===== config.mk =====
export PLATFORM = asap7
export DESIGN_NAME = regbank_scoreboard
export DESIGN_NICKNAME = d
export VERILOG_FILES = /design/src/rtl/regbank_pkg.sv /design/src/rtl/regbank_scb_ctrl.sv /design/src/rtl/regbank_scoreboard.sv
export SDC_FILE = /design/constraint.sdc
export NUM_CORES = 1
export LEC_CHECK = 0
export BUFFER_PORTS_ARGS = -buffer_cell BUFx2_ASAP7_75t_R
export CORE_MARGIN = 0.75
export CORE_UTILIZATION = 35
export CORNER = TC
export DETAILED_ROUTE_END_ITERATION = 12
export PLACE_DENSITY_LB_ADDON = 0.1
export SLEW_MARGIN = 20
export SYNTH_ARGS = -nofsm -noshare
export SYNTH_HDL_FRONTEND = slang
export SYNTH_HIERARCHICAL = 1
export SYNTH_MINIMUM_KEEP_SIZE = 0
export SYNTH_SLANG_ARGS = --single-unit

===== constraint.sdc =====
# times in ps, capacitances in fF
create_clock -name clk -period 409 [get_ports clk]
set_clock_uncertainty 5 [all_clocks]
set_input_delay 20.45 -clock clk [delete_from_list [all_inputs] [get_ports clk]]
set_output_delay 20.45 -clock clk [all_outputs]
set_load 5 [all_outputs]

===== src/rtl/regbank_pkg.sv =====
// regbank_pkg
//   Shared constants for the register bank scoreboard: default register
//   width, default index width and the helper that turns an index width
//   into a register count.
package regbank_pkg;

  localparam int DEF_DATA_W = 32;
  localparam int DEF_ADDR_W = 2;

  // Number of registers addressable by an index of addr_w bits.
  function automatic int depth_of(input int addr_w);
    return 1 << addr_w;
  endfunction

endpackage


===== src/rtl/regbank_scb_ctrl.sv =====
// regbank_scb_ctrl
//   Scoreboard control for the register bank: one busy bit per register,
//   the reserve grant decision and the registered busy-register counter.
//
// Ports
//   clk      in   clock, state updates on the rising edge
//   rst_n    in   asynchronous active-low reset
//   write    in   write enable
//   dr       in   write destination index
//   reserve  in   reserve request
//   rsvDr    in   register to reserve
//   rsvOk    out  combinational grant for the current reserve request
//   busy     out  current busy vector, one bit per register
//   busyCnt  out  number of busy registers
module regbank_scb_ctrl
  import regbank_pkg::*;
#(
  parameter int ADDR_W   = DEF_ADDR_W,
  parameter bit ZERO_REG = 1'b0,
  localparam int DEPTH   = depth_of(ADDR_W)
) (
  input  logic              clk,
  input  logic              rst_n,
  input  logic              write,
  input  logic [ADDR_W-1:0] dr,
  input  logic              reserve,
  input  logic [ADDR_W-1:0] rsvDr,
  output logic              rsvOk,
  output logic [DEPTH-1:0]  busy,
  output logic [ADDR_W:0]   busyCnt
);

  logic [DEPTH-1:0] busy_reg;
  logic [DEPTH-1:0] busy_next;
  logic [ADDR_W:0]  cnt_reg;
  logic [ADDR_W:0]  cnt_next;
  logic             grant;
  logic             rsv_is_zero;
  logic             inc;
  logic             dec;

  // A busy register can still be granted when the write that frees it lands
  // in the same cycle; the reservation then takes over the freed slot.
  assign grant       = reserve && (!busy_reg[rsvDr] || (write && (dr == rsvDr)));
  assign rsv_is_zero = ZERO_REG && (rsvDr == '0);
  assign rsvOk       = grant;

  genvar gi;
  generate
    for (gi = 0; gi < DEPTH; gi++) begin : g_busy
      if (ZERO_REG && (gi == 0)) begin : g_pinned
        // Hard-wired zero register never becomes busy.
        assign busy_next[gi] = 1'b0;
      end else begin : g_live
        logic set_bit;
        logic clr_bit;
        assign set_bit = grant && (rsvDr == ADDR_W'(gi));
        assign clr_bit = write && (dr == ADDR_W'(gi));
        // Set has priority over clear: reserve wins a same-register collision.
        assign busy_next[gi] = set_bit ? 1'b1 : (clr_bit ? 1'b0 : busy_reg[gi]);
      end
    end
  endgenerate

  // Count only real transitions of a busy bit, so a same-register
  // reserve+write on a busy register leaves the count alone.
  assign inc = grant && !busy_reg[rsvDr] && !rsv_is_zero;
  assign dec = write && busy_reg[dr] && !(grant && (dr == rsvDr));

  always_comb begin
    cnt_next = cnt_reg;
    if (inc && !dec) begin
      cnt_next = cnt_reg + 1'b1;
    end else if (dec && !inc) begin
      cnt_next = cnt_reg - 1'b1;
    end
  end

  always_ff @(posedge clk or negedge rst_n) begin
    if (!rst_n) begin
      busy_reg <= '0;
      cnt_reg  <= '0;
    end else begin
      busy_reg <= busy_next;
      cnt_reg  <= cnt_next;
    end
  end

  assign busy    = busy_reg;
  assign busyCnt = cnt_reg;

endmodule


===== src/rtl/regbank_scoreboard.sv =====
// regbank_scoreboard
//   Register bank with a per-register busy scoreboard. Two combinational read
//   ports, one write port, one reserve port. Optional write-to-read bypass and
//   optional hard-wired zero register 0.
//
// Ports
//   clk                in   clock, state updates on the rising edge
//   rst_n              in   asynchronous active-low reset
//   sr1, sr2           in   read indices
//   rdData1, rdData2   out  combinational read data
//   rdValid1, rdValid2 out  operand not pending
//   write, dr, wrData  in   write enable, destination index, write data
//   reserve, rsvDr     in   reserve request and target index
//   rsvOk              out  combinational reserve grant
//   busyCnt            out  number of busy registers
module regbank_scoreboard
  import regbank_pkg::*;
#(
  parameter int DATA_W   = DEF_DATA_W,
  parameter int ADDR_W   = DEF_ADDR_W,
  parameter bit ZERO_REG = 1'b0,
  parameter bit BYPASS   = 1'b1,
  localparam int DEPTH   = depth_of(ADDR_W)
) (
  input  logic              clk,
  input  logic              rst_n,
  input  logic [ADDR_W-1:0] sr1,
  input  logic [ADDR_W-1:0] sr2,
  output logic [DATA_W-1:0] rdData1,
  output logic [DATA_W-1:0] rdData2,
  output logic              rdValid1,
  output logic              rdValid2,
  input  logic              write,
  input  logic [ADDR_W-1:0] dr,
  input  logic [DATA_W-1:0] wrData,
  input  logic              reserve,
  input  logic [ADDR_W-1:0] rsvDr,
  output logic              rsvOk,
  output logic [ADDR_W:0]   busyCnt
);

  logic [DATA_W-1:0] regs [DEPTH];
  logic [DEPTH-1:0]  busy;

  regbank_scb_ctrl #(
    .ADDR_W   (ADDR_W),
    .ZERO_REG (ZERO_REG)
  ) u_ctrl (
    .clk     (clk),
    .rst_n   (rst_n),
    .write   (write),
    .dr      (dr),
    .reserve (reserve),
    .rsvDr   (rsvDr),
    .rsvOk   (rsvOk),
    .busy    (busy),
    .busyCnt (busyCnt)
  );

  genvar gi;
  generate
    for (gi = 0; gi < DEPTH; gi++) begin : g_reg
      logic wr_en;
      // The zero register is never written, so it holds its reset value.
      assign wr_en = write && (dr == ADDR_W'(gi)) && !(ZERO_REG && (gi == 0));

      always_ff @(posedge clk or negedge rst_n) begin
        if (!rst_n) begin
          regs[gi] <= '0;
        end else if (wr_en) begin
          regs[gi] <= wrData;
        end
      end
    end
  endgenerate

  logic hit1;
  logic hit2;
  logic zero1;
  logic zero2;

  assign zero1 = ZERO_REG && (sr1 == '0);
  assign zero2 = ZERO_REG && (sr2 == '0);
  assign hit1  = BYPASS && write && (dr == sr1);
  assign hit2  = BYPASS && write && (dr == sr2);

  // Zero register takes precedence over the bypass so a write to 0 never
  // leaks onto a read of 0.
  assign rdData1  = zero1 ? '0 : (hit1 ? wrData : regs[sr1]);
  assign rdData2  = zero2 ? '0 : (hit2 ? wrData : regs[sr2]);
  assign rdValid1 = zero1 || hit1 || !busy[sr1];
  assign rdValid2 = zero2 || hit2 || !busy[sr2];

endmodule


* Word level (Yosys, flattened, before mapping)
Index checks and enable logic that the tools add are counted.
** Cells by class
- Mux-type cells :: 26
- Magnitude comparators :: 6
- Equal/unequal tests :: 9
- Reductions and logical operators :: 34
- Bitwise gates (word level) :: 2
- $add $sub $neg :: 2
** Operators with widths (count)
- $mux 32 :: 6
- $bmux 32 s2 :: 2
- $logic_and 1x1->1 :: 18
- $lt 2x3->1 const B :: 4
- $mux 1 :: 12
- $reduce_bool 2->1 :: 5
- $bmux 1 s2 :: 4
- $eq 2x2->1 const B :: 4
- $eq 2x2->1 :: 3
- $ge 3x3->1 const B :: 2
- $logic_not 1->1 :: 6
- $mux 3 :: 2
- $not 2->3 :: 2
- $eq 2x1->1 const B :: 2
- $logic_not 2->1 :: 2
- $add 3x1->3 const B :: 1
- $logic_or 1x1->1 :: 3
- $sub 3x1->3 const B :: 1
** Storage, ports and cells
- Output and inout port bits :: 70
- Bits of input ports :: 44
- Word-level logic and storage cells :: 88
- Register bits after elaboration :: 135

* Logic depth before layout (Yosys ltp)
Gate-level depths: netlist (run 1).
- Word-level depth :: 11
- Gate-level depth with buffers :: 9
- Depth with buffers taken out :: 8

* Modules after synthesis
The synthesis (run 1) kept the hierarchy.
** Modules (own cells, without submodules)
- regbank_scoreboard :: sequential area each 48.522 µm², cells an instance 1004, instances 1, area an instance 135.725 µm²
- regbank_scb_ctrl :: sequential area each 2.654 µm², cells an instance 62, instances 1, area an instance 7.932 µm²

* Least setup slack after synthesis (run 1)
Ideal clock, no wire load.
- Kind :: reg-to-reg
- Start point :: register u_ctrl.busy_reg[3], in the netlist u_ctrl/busy[3]
- End point :: register u_ctrl.cnt_reg[1], in the netlist u_ctrl/busyCnt[1]
- Buffers on the path :: 0
- Required time :: 380.3 ps
- Data arrival time :: 301.5 ps
- Slack :: 78.8 ps
- Cell stages (with the launch flop) :: 8
- Cells stage by stage :: DFFASRHQNx1 > NAND2x1 > OA211x2 > OA211x2 > OR2x2 > FAx1 > OA211x2 > AOI21x1
** Between the ends
- Cells in the longest elaborated chain, start to end :: 11
** Ends and longest elaborated chain
- start: declaration :: line regbank_scb_ctrl.sv:33 : logic [DEPTH-1:0] busy_reg;
- start signal: assignment :: line regbank_scb_ctrl.sv:84 : busy_reg <= busy_next;
- $bmux 1 s2 :: line regbank_scb_ctrl.sv:44, regbank_scb_ctrl.sv:67
- $mux 1 (not written as such) :: line regbank_scb_ctrl.sv:44, regbank_scb_ctrl.sv:67
- $logic_not 1->1 :: line regbank_scb_ctrl.sv:44, regbank_scb_ctrl.sv:67
- $logic_or 1x1->1 :: line regbank_scb_ctrl.sv:44 : assign grant = reserve && (!busy_reg[rsvDr] || (write && (dr == rsvDr)));
- $logic_and 1x1->1 :: line regbank_scb_ctrl.sv:44
- $logic_and 1x1->1 :: line regbank_scb_ctrl.sv:68 : assign dec = write && busy_reg[dr] && !(grant && (dr == rsvDr));
- $logic_not 1->1 :: line regbank_scb_ctrl.sv:68
- $logic_and 1x1->1 :: line regbank_scb_ctrl.sv:68
- $logic_not 1->1 :: line regbank_scb_ctrl.sv:72 : if (inc && !dec) begin
- $logic_and 1x1->1 :: line regbank_scb_ctrl.sv:72
- $mux 3 / $reduce_bool 2->1 (equally long branches)
- end signal: assignment :: line regbank_scb_ctrl.sv:85 : cnt_reg <= cnt_next;
- end: declaration :: line regbank_scb_ctrl.sv:35 : logic [ADDR_W:0] cnt_reg;
Parallel ways exist; a longest one is shown, timed or not. The select of a mux whose other input is x is not followed.
A chain may end at the register's enable or synchronous reset.

* Worst setup path in the final report (run 1)
- Start point :: input dr[0]
- End point :: output rdData2[31]
** Between the ends
- Cells in the longest elaborated chain, start to end :: 3
** Ends and longest elaborated chain
- start: declaration :: line regbank_scoreboard.sv:34 : input logic [ADDR_W-1:0] dr,
- $eq 2x2->1 :: line regbank_scoreboard.sv:85 : assign hit2 = BYPASS && write && (dr == sr2);
- $logic_and 1x1->1 :: line regbank_scoreboard.sv:85
- $mux 32 :: line regbank_scoreboard.sv:90 : assign rdData2 = zero2 ? '0 : (hit2 ? wrData : regs[sr2]);
- end: declaration :: line regbank_scoreboard.sv:30 : output logic [DATA_W-1:0] rdData2,
Every way passes these cells.

==> flow_metrics.tcl, run 1 <==
set metrics [dict create \
    netlist_area_um2 144 \
    synth_xor_area_share_pct 0.792 \
    dr_total_vias 12100 \
    p_int_uw 889 \
    worstPathRequired_ps 384 \
    track_usage_pct 11.0 \
    synth_compound_area_share_pct 30.6 \
    ant_nets 0 \
    power.sequential.fraction_pct 33.3 \
    rsz0062_at_grt "no" \
    timing.fmax_mhz 2840 \
    drive_gt1_share_pct 42.1 \
    gp_congestion 0.542 \
    swShare_pct 38.2 \
    grt_overflow 0 \
    synth_warnings 33 \
    grt_pass1_wl_mm 6.46 \
    start_util_pct 35.5 \
    yosys_register_bits 135 \
    grt_pass1_vias 10900 \
    setup_viol 0 \
    drt_iter0_drc 336 \
    cts_buffer_depth 2 \
    n_antenna_cell 0 \
    dr.pass1.iters 4 \
    cp.arrival_ps 327 \
    synthCells 1066 \
    wl_m2_mm 1.77 \
    die_area_um2 473 \
    r2r-end "u_ctrl/busyCnt[1]" \
    clkTransAtPathRegs_ps 20 \
    coreArea_um2 405 \
    port_buffers 113 \
    yosys.area_share.simple_pct 22.9 \
    ys_seq_area_share_pct 35.6 \
    finalHoldViolCount 0 \
    tns_ps 0 \
    clkPwrFrac_pct 26.7 \
    io_pins 114 \
    drt-wirelength-per-cell_um 2.83 \
    period_needed_ps 352 \
    placed_cells 1380 \
    instances_no_fill 1542 \
    clock-sinks 135 \
    wl_m4_um 329 \
    worstSetupPathType "primary input to output port" \
    worst_pin_slew_ps 197 \
    wl_m3_mm 2.20 \
    holdPathStages 5 \
    vdd.ir_drop.worst_v 0.00255 \
    hold-path-endpoint "regs[74]" \
    r2r_cells 7 \
    die_w_um 21.8 \
    cp-end-kind "output port" \
    root_buffer "BUFx4" \
    rows 74 \
    area_growth_pct 18.9 \
    synth_comb_area_leader "compound AO/OA/AOI/OAI gates" \
    synthFlopType "DFFASRHQNx1" \
    hold_class "primary input to flop" \
    viasPerCell 7.87 \
    htree_num_levels 4 \
    synth_fa_ha_area_share_pct 0.142 \
    dpl.hpwl_mm 2.42 \
    worstPathMaxFanout 32 \
    n_fill_cell 2271 \
    drv_slew 0 \
    drc 0 \
    r2r-start "u_ctrl/busy[3]" \
    ys_types 33 \
    largest_reg_flops 128 \
    wirelength_mm 4.36 \
    power_density_nw_per_um2 8420 \
    die_h_um 21.8 \
    p_comb_share_pct 40.0 \
    numCtsBuffers 17 \
    p_sw_uw 550 \
    rrSetupSlack_ps 63 \
    drv_cap 0 \
    p_leak_nw 113 \
    cts_tree "built" \
    fin_crit_sh_pct 86.2 \
    crit_path_start_kind "primary input" \
    grt_max_degree 97 \
    clk_latency_ps 86 \
    async_flop_share_pct 100 \
    max_slew_margin_pct 38.5 \
    avgSynthCellArea_um2 0.135 \
    outcome "complete, no violations" \
    nNetsFinal 1426 \
    hp-start "wrData[10]" \
]
-- how the worst max path moves through the flow --
stage                   start           endpoint  slack (ps)  cells after the start
5_1_grt        u_ctrl/busy[3]              rsvOk          45                      5
3_3_place_gp            dr[1]  u_ctrl/busyCnt[1]          55                      8
2_1_floorplan  u_ctrl/busy[3]  u_ctrl/busyCnt[1]          79                      7
6_report                dr[0]        rdData2[31]          57                      8
4_1_cts        u_ctrl/busy[3]              rsvOk          57                      5
3_5_place_dp            dr[1]  u_ctrl/busyCnt[1]          52                      8
-- cell usage in the layout (no fill, tap or decap) --
cell type,instances
AOI22x1,1
BUFx4,4
BUFx6f,6
AO22x1,1
FAx1,1
AOI21x1,3
OA31x2,64
OA211x2,136
XNOR2x2,1
AND2x2,4
BUFx10,20
AND4x2,1
OR3x1,39
OA21x2,64
NOR2x1,33
BUFx8,1
INVx5,3
BUFx2,239
OAI21x1,3
NAND2x1,136
AO32x1,3
INVx1,115
OAI22x1,1
AO21x1,67
INVx6,1
INVx3,1
INVx4,9
AND3x1,3
OR4x1,97
TIEHIx1,135
DFFASRHQNx1,135
OR2x2,2
XOR2x1,1
NOR3x2,2
BUFx3,24
XOR2x2,5
AOI211x1,1
AND4x1,32
-- cell type report --
| type | instances | area [um^2] | area share [%] |
|---|---|---|---|
| clock buffer | 19 | 3.65 | 2.13 |
| sequential | 135 | 51.2 | 30.0 |
| clock inverter | 13 | 1.20 | 0.700 |
| tap | 148 | 4.32 | 2.53 |
| tie | 135 | 5.90 | 3.46 |
| inverter | 116 | 5.12 | 3.00 |
| multi-input combinational | 701 | 78.1 | 45.7 |
| timing repair buffer | 275 | 21.4 | 12.5 |
-- worst max-delay path, stage by stage --
cell	delay (ps)
BUFx2	15
BUFx3	25
BUFx3	42
XOR2x2	50
BUFx3	53
OR4x1	49
OA31x2	31
BUFx2	29
-- power groups by stage --
stage,clock network (mW),logic [mW],registers [mW]
floorplan,0,0.436,0.481
global placement,0,0.539,0.486
detailed placement,0,0.540,0.486
CTS,0.388,0.577,0.479
global route,0.402,0.602,0.483
finish,0.384,0.576,0.479
-- synth_stat cells, types with 2 or more instances --
cell | count | share of area [%]
OA211x2 | 136 | 11
OA21x2 | 64 | 4.5
BUFx2 | 80 | 4.1
AOI21x1 | 3 | 0.24
OR4x1 | 97 | 6.9
AND2x2 | 4 | 0.24
BUFx6f | 9 | 0.91
NOR2x1 | 33 | 2.0
BUFx3 | 22 | 1.3
AO21x1 | 67 | 4.1
AO32x1 | 3 | 0.24
OR3x1 | 39 | 2.4
NAND2x1 | 136 | 8.3
XOR2x2 | 5 | 0.56
AND3x1 | 3 | 0.18
INVx1 | 115 | 3.5
OAI21x1 | 3 | 0.24
OA31x2 | 64 | 9.7
OR2x2 | 2 | 0.12
AND4x1 | 32 | 2.3
DFFASRHQNx1 | 135 | 36
TIEHIx1 | 2 | 0.061
NOR3x2 | 2 | 0.41
-- metal layers --
metal	GRT usage [%]	vias up	share of wire (%)
M1	-	4327	-
M2	26.7	7026	41
M3	23.1	695	50
M4	1.96	84	7.5
M5	1.66	2	1.4
M6	0	0	0
M7	0	-	0
-- cells by family after synthesis --
kind of cell,count (synthesis)
adders and majority gates,1
AOI/OAI and AO/OA,344
xor gates and xnor gates,7
buffers and inverters,228
and+or+nand+nor,349
other,2
DFF,135
-- metrics by stage --
stage	hold slack (ps)	util [%]	power [mW]	area (um^2)	setup slack, ps
CTS	2.20	42.2	1.44	171	56.8
global route	2.75	42.2	1.49	171	45.5
floorplan	-5.71	-	0.917	149	78.8
finish	5.95	42.2	1.44	171	56.5
global placement	47.9	38.7	1.03	156	55.0
detailed placement	47.9	38.7	1.03	156	51.8
-- timing repair --
| action | 4_1_cts | 5_1_grt |
|---|---|---|
| setup buffers | 0 | 0 |
| hold buffers | 130 | 0 |
| endpoints found under the hold margin | 187 | 0 |
| endpoints found under the setup margin | 0 | 0 |
Note: power is estimated with default switching activity, not from simulation.
==> run 2, diff against run 1 <==
--- a/config.mk
+++ b/config.mk
@@ -11,6 +11,7 @@
 export CORNER = TC
 export DETAILED_ROUTE_END_ITERATION = 12
 export PLACE_DENSITY_LB_ADDON = 0.1
+export REMOVE_ABC_BUFFERS = 1
 export SLEW_MARGIN = 20
 export SYNTH_ARGS = -nofsm -noshare
 export SYNTH_HDL_FRONTEND = slang
==> flow_metrics.tcl, run 2 (synthesis gave the netlist of run 1 again) <==
set metrics [dict create \
    outcome "complete, no violations" \
    p_leak_nw 115 \
    period_needed_ps 375 \
    stdcell_area_um2 172 \
    cp-end-kind "output port" \
    worstPathMaxFanout 53 \
    grt_pass1_vias 10400 \
    clk_latency_ps 86 \
    clkPwrFrac_pct 28.2 \
    final_util_pct 42.6 \
    track_usage_pct 10.7 \
    power_density_nw_per_um2 8530 \
    p_int_uw 947 \
    setup_ws_ps 34.2 \
    largest_reg_flops 128 \
    cpLargestDelayFamily "buffers and inverters" \
    power_mw 1.47 \
    port_buffers 113 \
    die_w_um 21.8 \
    clock-sinks 135 \
    nNetsFinal 1436 \
    cp.arrival_ps 349 \
    drive_gt1_share_pct 42.5 \
    start_util_pct 35.5 \
    max_slew_margin_pct 50.2 \
    grt_overflow 0 \
    grt_pass1_wl_mm 6.26 \
    dpl_worst_slack_ps 47.1 \
    grt_max_degree 74 \
    die_area_um2 473 \
    rows 74 \
    cts_tree "built" \
    dpl.hpwl_mm 2.52 \
    drt-wirelength-per-cell_um 2.76 \
    die_h_um 21.8 \
    p_comb_share_pct 39.3 \
    dr.pass1.iters 4 \
    n_antenna_cell 0 \
    root_buffer "BUFx4" \
    layout_common_cells "250 x BUFx2, 136 x NAND2x1, 136 x OA211x2, 135 x DFFASRHQNx1, 135 x TIEHIx1" \
    dr_total_vias 12000 \
    drv_slew 0 \
    worstPathRequired_ps 384 \
    worst_pin_slew_ps 159 \
    gp_congestion 0.540 \
    critPathBufInv 5 \
    cts_buffer_depth 2 \
    viasPerCell 7.76 \
    layout.cells.most_common "BUFx2" \
    vdd.ir_drop.worst_v 0.00294 \
    critPathSlowestCell "XOR2x2" \
    crit_path_start_kind "primary input" \
    wirelength_mm 4.29 \
    timing.fmax_mhz 2670 \
    area_growth_pct 20.0 \
    ant_nets 0 \
    hold_class "primary input to flop" \
    placed_area_um2 157 \
    io_pins 114 \
    setup_viol 0 \
    power.sequential.fraction_pct 32.5 \
    finalHoldViolCount 0 \
    clkTransAtPathRegs_ps 15 \
    slowest_delay_ps 53 \
    coreArea_um2 405 \
    drv_cap 0 \
    htree_num_levels 4 \
    drc 0 \
    fin_crit_sh_pct 91.6 \
    worstSetupPathType "primary input to output port" \
    tns_ps 0 \
    numCtsBuffers 17 \
    rsz0062_at_grt "no" \
    swShare_pct 35.6 \
    drt_iter0_drc 237 \
    p_sw_uw 524 \
    crit_chain "BUFx2, BUFx3, BUFx6f, XOR2x2, BUFx3, OR4x1, OA31x2, BUFx2" \
]
-- run 2: timing repair --
action | in CTS | in global routing
hold buffers | 139 | 0
setup endpoints to repair | 0 | 0
endpoints found under the hold margin | 187 | 0
setup buffers | 0 | 0
-- run 2: per-layer routing --
layer,global-route usage [%],routed length (um)
M2,26.1,1780
M5,2.10,84
M7,0,0
M4,2.12,320
M6,0,0
M3,21.8,2100
-- run 2: layout make-up --
class,instances,area (um^2)
clock inverter,4,0.321
inverter,116,5.12
timing repair buffer,285,22.4
clock buffer,28,5.10
multi-input combinational,701,78.1
fill,2222,232
sequential,135,51.2
tie,135,5.90
tap,148,4.32
-- run 2: final timing paths --
check	start	to	slack, ps	cells after the start
max	dr[0]	rdData2[7]	34	8
min	rsvDr[1]	u_ctrl/busy[0]	8	5
max reg2reg	u_ctrl/busy[3]	u_ctrl/busyCnt[1]	64	7
min reg2reg	u_ctrl/busyCnt[1]	u_ctrl/busyCnt[1]	54	1
max in group asynchronous	rst_n	regs[26]	344	5
min in group asynchronous	rst_n	regs[115]	9	5
-- run 2: through the flow --
step	hold slack (ps)	std cells
2_1_floorplan	-5.71	1087
3_3_place_gp	48.8	1381
3_5_place_dp	49.2	1381
4_1_cts	2.32	1552
5_1_grt	2.66	1552
6_report	7.60	1552
-- run 2: power by group through the flow --
stage / registers, mW / clock network (mW) / logic, mW
5_1_grt: 0.483 / 0.433 / 0.603
6_report: 0.478 / 0.414 / 0.578
3_3_place_gp: 0.486 / 0 / 0.539
2_1_floorplan: 0.481 / 0 / 0.394
3_5_place_dp: 0.486 / 0 / 0.540
4_1_cts: 0.479 / 0.419 / 0.578
-- run 2: worst register-to-register path, stage delays in order (launching register included) --
cell and delay (ps):
DFFASRHQNx1 74, NAND2x1 13, OA211x2 38, OA211x2 41, OR2x2 29, FAx1 67, OA211x2 45, AOI21x1 13
==> run 3, diff against run 2 <==
--- a/config.mk
+++ b/config.mk
@@ -15,6 +15,4 @@
 export SLEW_MARGIN = 20
 export SYNTH_ARGS = -nofsm -noshare
 export SYNTH_HDL_FRONTEND = slang
-export SYNTH_HIERARCHICAL = 1
-export SYNTH_MINIMUM_KEEP_SIZE = 0
 export SYNTH_SLANG_ARGS = --single-unit
==> flow_metrics.tcl, run 3 <==
set metrics [dict create \
    dr.max_layer_used "M5" \
    holdPathStages 5 \
    grt_pass1_vias 9682 \
    grt_max_degree 130 \
    max_slew_margin_pct 21.8 \
    ys_seq_area_share_pct 38.9 \
    synthTopCellsByArea "DFFASRHQNx1 39%, OA211x2 12%, NAND2x1 9.0%" \
    crit_start "u_ctrl.busy[3]" \
    async_flop_share_pct 100 \
    hold-path-endpoint "regs[66]" \
    die_h_um 20.9 \
    nNetsFinal 1405 \
    dpl.hpwl_mm 2.11 \
    yosysMostFrequentCell "NAND2x1" \
    cts_tree "built" \
    drt-wirelength-per-cell_um 2.37 \
    worstPathMaxFanout 5 \
    drt_iter0_drc 293 \
    cpLargestDelayFamily "compound AO/OA/AOI/OAI gates" \
    die_area_um2 436 \
    fin_crit_sh_pct 89.3 \
    rows 71 \
    power_density_nw_per_um2 8780 \
    root_buffer "BUFx4" \
    viasPerCell 7.12 \
    vdd.ir_drop.worst_v 0.00290 \
    drv_cap 0 \
    p_leak_nw 114 \
    clock-sinks 135 \
    synth_warnings 1 \
    drive_gt1_share_pct 43.1 \
    synthFlopType "DFFASRHQNx1" \
    placed_area_um2 146 \
    worstSetupPathType "flop to flop" \
    start_util_pct 35.4 \
    largest_reg_flops 128 \
    hold_class "primary input to flop" \
    grt_overflow 0 \
    wl_m3_mm 1.78 \
    layout.cells.most_common "BUFx2" \
    synthCells 1042 \
    yosysTopAreaCell "DFFASRHQNx1" \
    critPathSlowestCell "DFFASRHQNx1" \
    hp-start "wrData[2]" \
    outcome "complete, no violations" \
    wirelength_mm 3.59 \
    yosys_register_bits 135 \
    period_needed_ps 365 \
    r2r-end "u_ctrl.busyCnt[1]" \
    yosysTopAreaCellShare_pct 38.9 \
    critPathBufInv 2 \
    cp-end-kind "flop" \
    rrSetupSlack_ps 44 \
    worst_pin_slew_ps 250 \
    r2r-start "u_ctrl.busy[3]" \
    grt_pass1_wl_mm 5.33 \
    cp.arrival_ps 426 \
    port_buffers 113 \
    dr_total_vias 10800 \
    crit_path_start_kind "flop" \
    worstPathRequired_ps 469 \
    wl_m4_um 257 \
    gp_congestion 0.549 \
    drc 0 \
    drv_slew 0 \
    cts_buffer_depth 2 \
    slowest_delay_ps 81 \
    coreArea_um2 372 \
    crit_chain "AND2x2, AO211x2, AO21x1, AND2x2, INVx1, FAx1, INVx1, NAND2x1, OAI22x1, AO221x1" \
    avgSynthCellArea_um2 0.126 \
    clkTransAtPathRegs_ps 16 \
    rsz0062_at_grt "no" \
    instances_no_fill 1515 \
    ys_types 33 \
    ant_nets 0 \
    placed_cells 1373 \
    tns_ps 0 \
    die_w_um 20.9 \
    layout_common_cells "220 x BUFx2, 136 x NAND2x1, 135 x DFFASRHQNx1, 135 x TIEHIx1, 134 x OA211x2" \
    timing.fmax_mhz 2740 \
    final_util_pct 42.9 \
    setup_ws_ps 44.0 \
    stdcell_area_um2 159 \
    dpl_worst_slack_ps 46.4 \
    r2r_cells 10 \
    synthTopCellsByCount "136 x NAND2x1, 135 x DFFASRHQNx1, 134 x OA211x2" \
    postCtsSetupBuffers 0 \
    dr.pass1.iters 3 \
    finalHoldViolCount 0 \
    netlist_area_um2 132 \
    numCtsBuffers 17 \
    io_pins 114 \
    wl_m2_mm 1.50 \
    htree_num_levels 4 \
    n_antenna_cell 0 \
    track_usage_pct 9.96 \
    clk_latency_ps 86 \
    area_growth_pct 21.2 \
    setup_viol 0 \
]
[run 3: cell types whose count changed in the layout (fill, tap and decap cells not counted), moves of 3 or more]
cell and change:
AND2x2 +97, INVx1 +3, OR3x1 +27, BUFx6f -12, AND4x1 -31, OR4x1 -92
AO21x1 +61, BUFx2 -30, AO211x2 +3, NOR3x1 +3, XNOR2x1 +3, OA31x2 -64
[run 3: power breakdown]
| part | switching (mW) | internal [mW] |
|---|---|---|
| clock network | 0.170 | 0.235 |
| logic | 0.278 | 0.257 |
| registers | 0.0541 | 0.406 |
| total | 0.502 | 0.898 |
[run 3: cell type report]
class	instances	area, um^2
Fill cell	2074	212
Multi-Input combinational cell	706	68.9
Sequential cell	135	51.2
Timing Repair Buffer	247	18.9
Tie cell	135	5.90
Inverter	118	5.16
Clock buffer	23	4.51
Tap cell	142	4.14
Clock inverter	9	0.744
[run 3: stage by stage]
stage / power [mW] / hold WS [ps]
3_5_place_dp: 0.972 / 48.6
2_1_floorplan: 0.842 / -5.71
4_1_cts: 1.41 / 1.25
3_3_place_gp: 0.972 / 48.9
5_1_grt: 1.45 / 2.32
6_report: 1.40 / 7.95
[run 3: what timing repair did]
item                                   4_1_cts  5_1_grt
endpoints found under the hold margin      269        0
gates resized for setup                      0        0
hold buffers                               110        0
[run 3: cells by family (layout without fill, tap and decap cells)]
family,Yosys count,in the layout,synth area share [%]
adders and majority gates,1,1,0.155
buffers and inverters,200,397,8.72
other,1,135,0.0332
xor gates and xnor gates,7,7,0.886
and+or+nand+nor,354,354,23.9
AOI/OAI and AO/OA,344,344,27.4
DFF,135,135,38.9
[run 3: how the worst max path moves through the flow]
stage	endpoint	depth (start not counted)	slack, ps
2_1_floorplan	u_ctrl.busyCnt[1]	10	65
3_3_place_gp	u_ctrl.busyCnt[1]	10	56
3_5_place_dp	u_ctrl.busyCnt[1]	10	46
4_1_cts	u_ctrl.busyCnt[1]	10	43
5_1_grt	u_ctrl.busyCnt[1]	10	31
6_report	u_ctrl.busyCnt[1]	10	44
[run 3: tightest hold or removal path, delay by kind of cell]
kind / cells / cell delay [ps]
AOI/OAI and AO/OA: 1 / 17
and+or+nand+nor: 1 / 21
buffers and inverters: 3 / 55
[run 3: per-layer routing]
layer  global-route usage, %  vias up
M7                         0        -
M2                      24.0     6176
M3                      20.6      516
M1                         -     4019
M6                         0        0
M4                      2.21       69
M5                      1.60        0
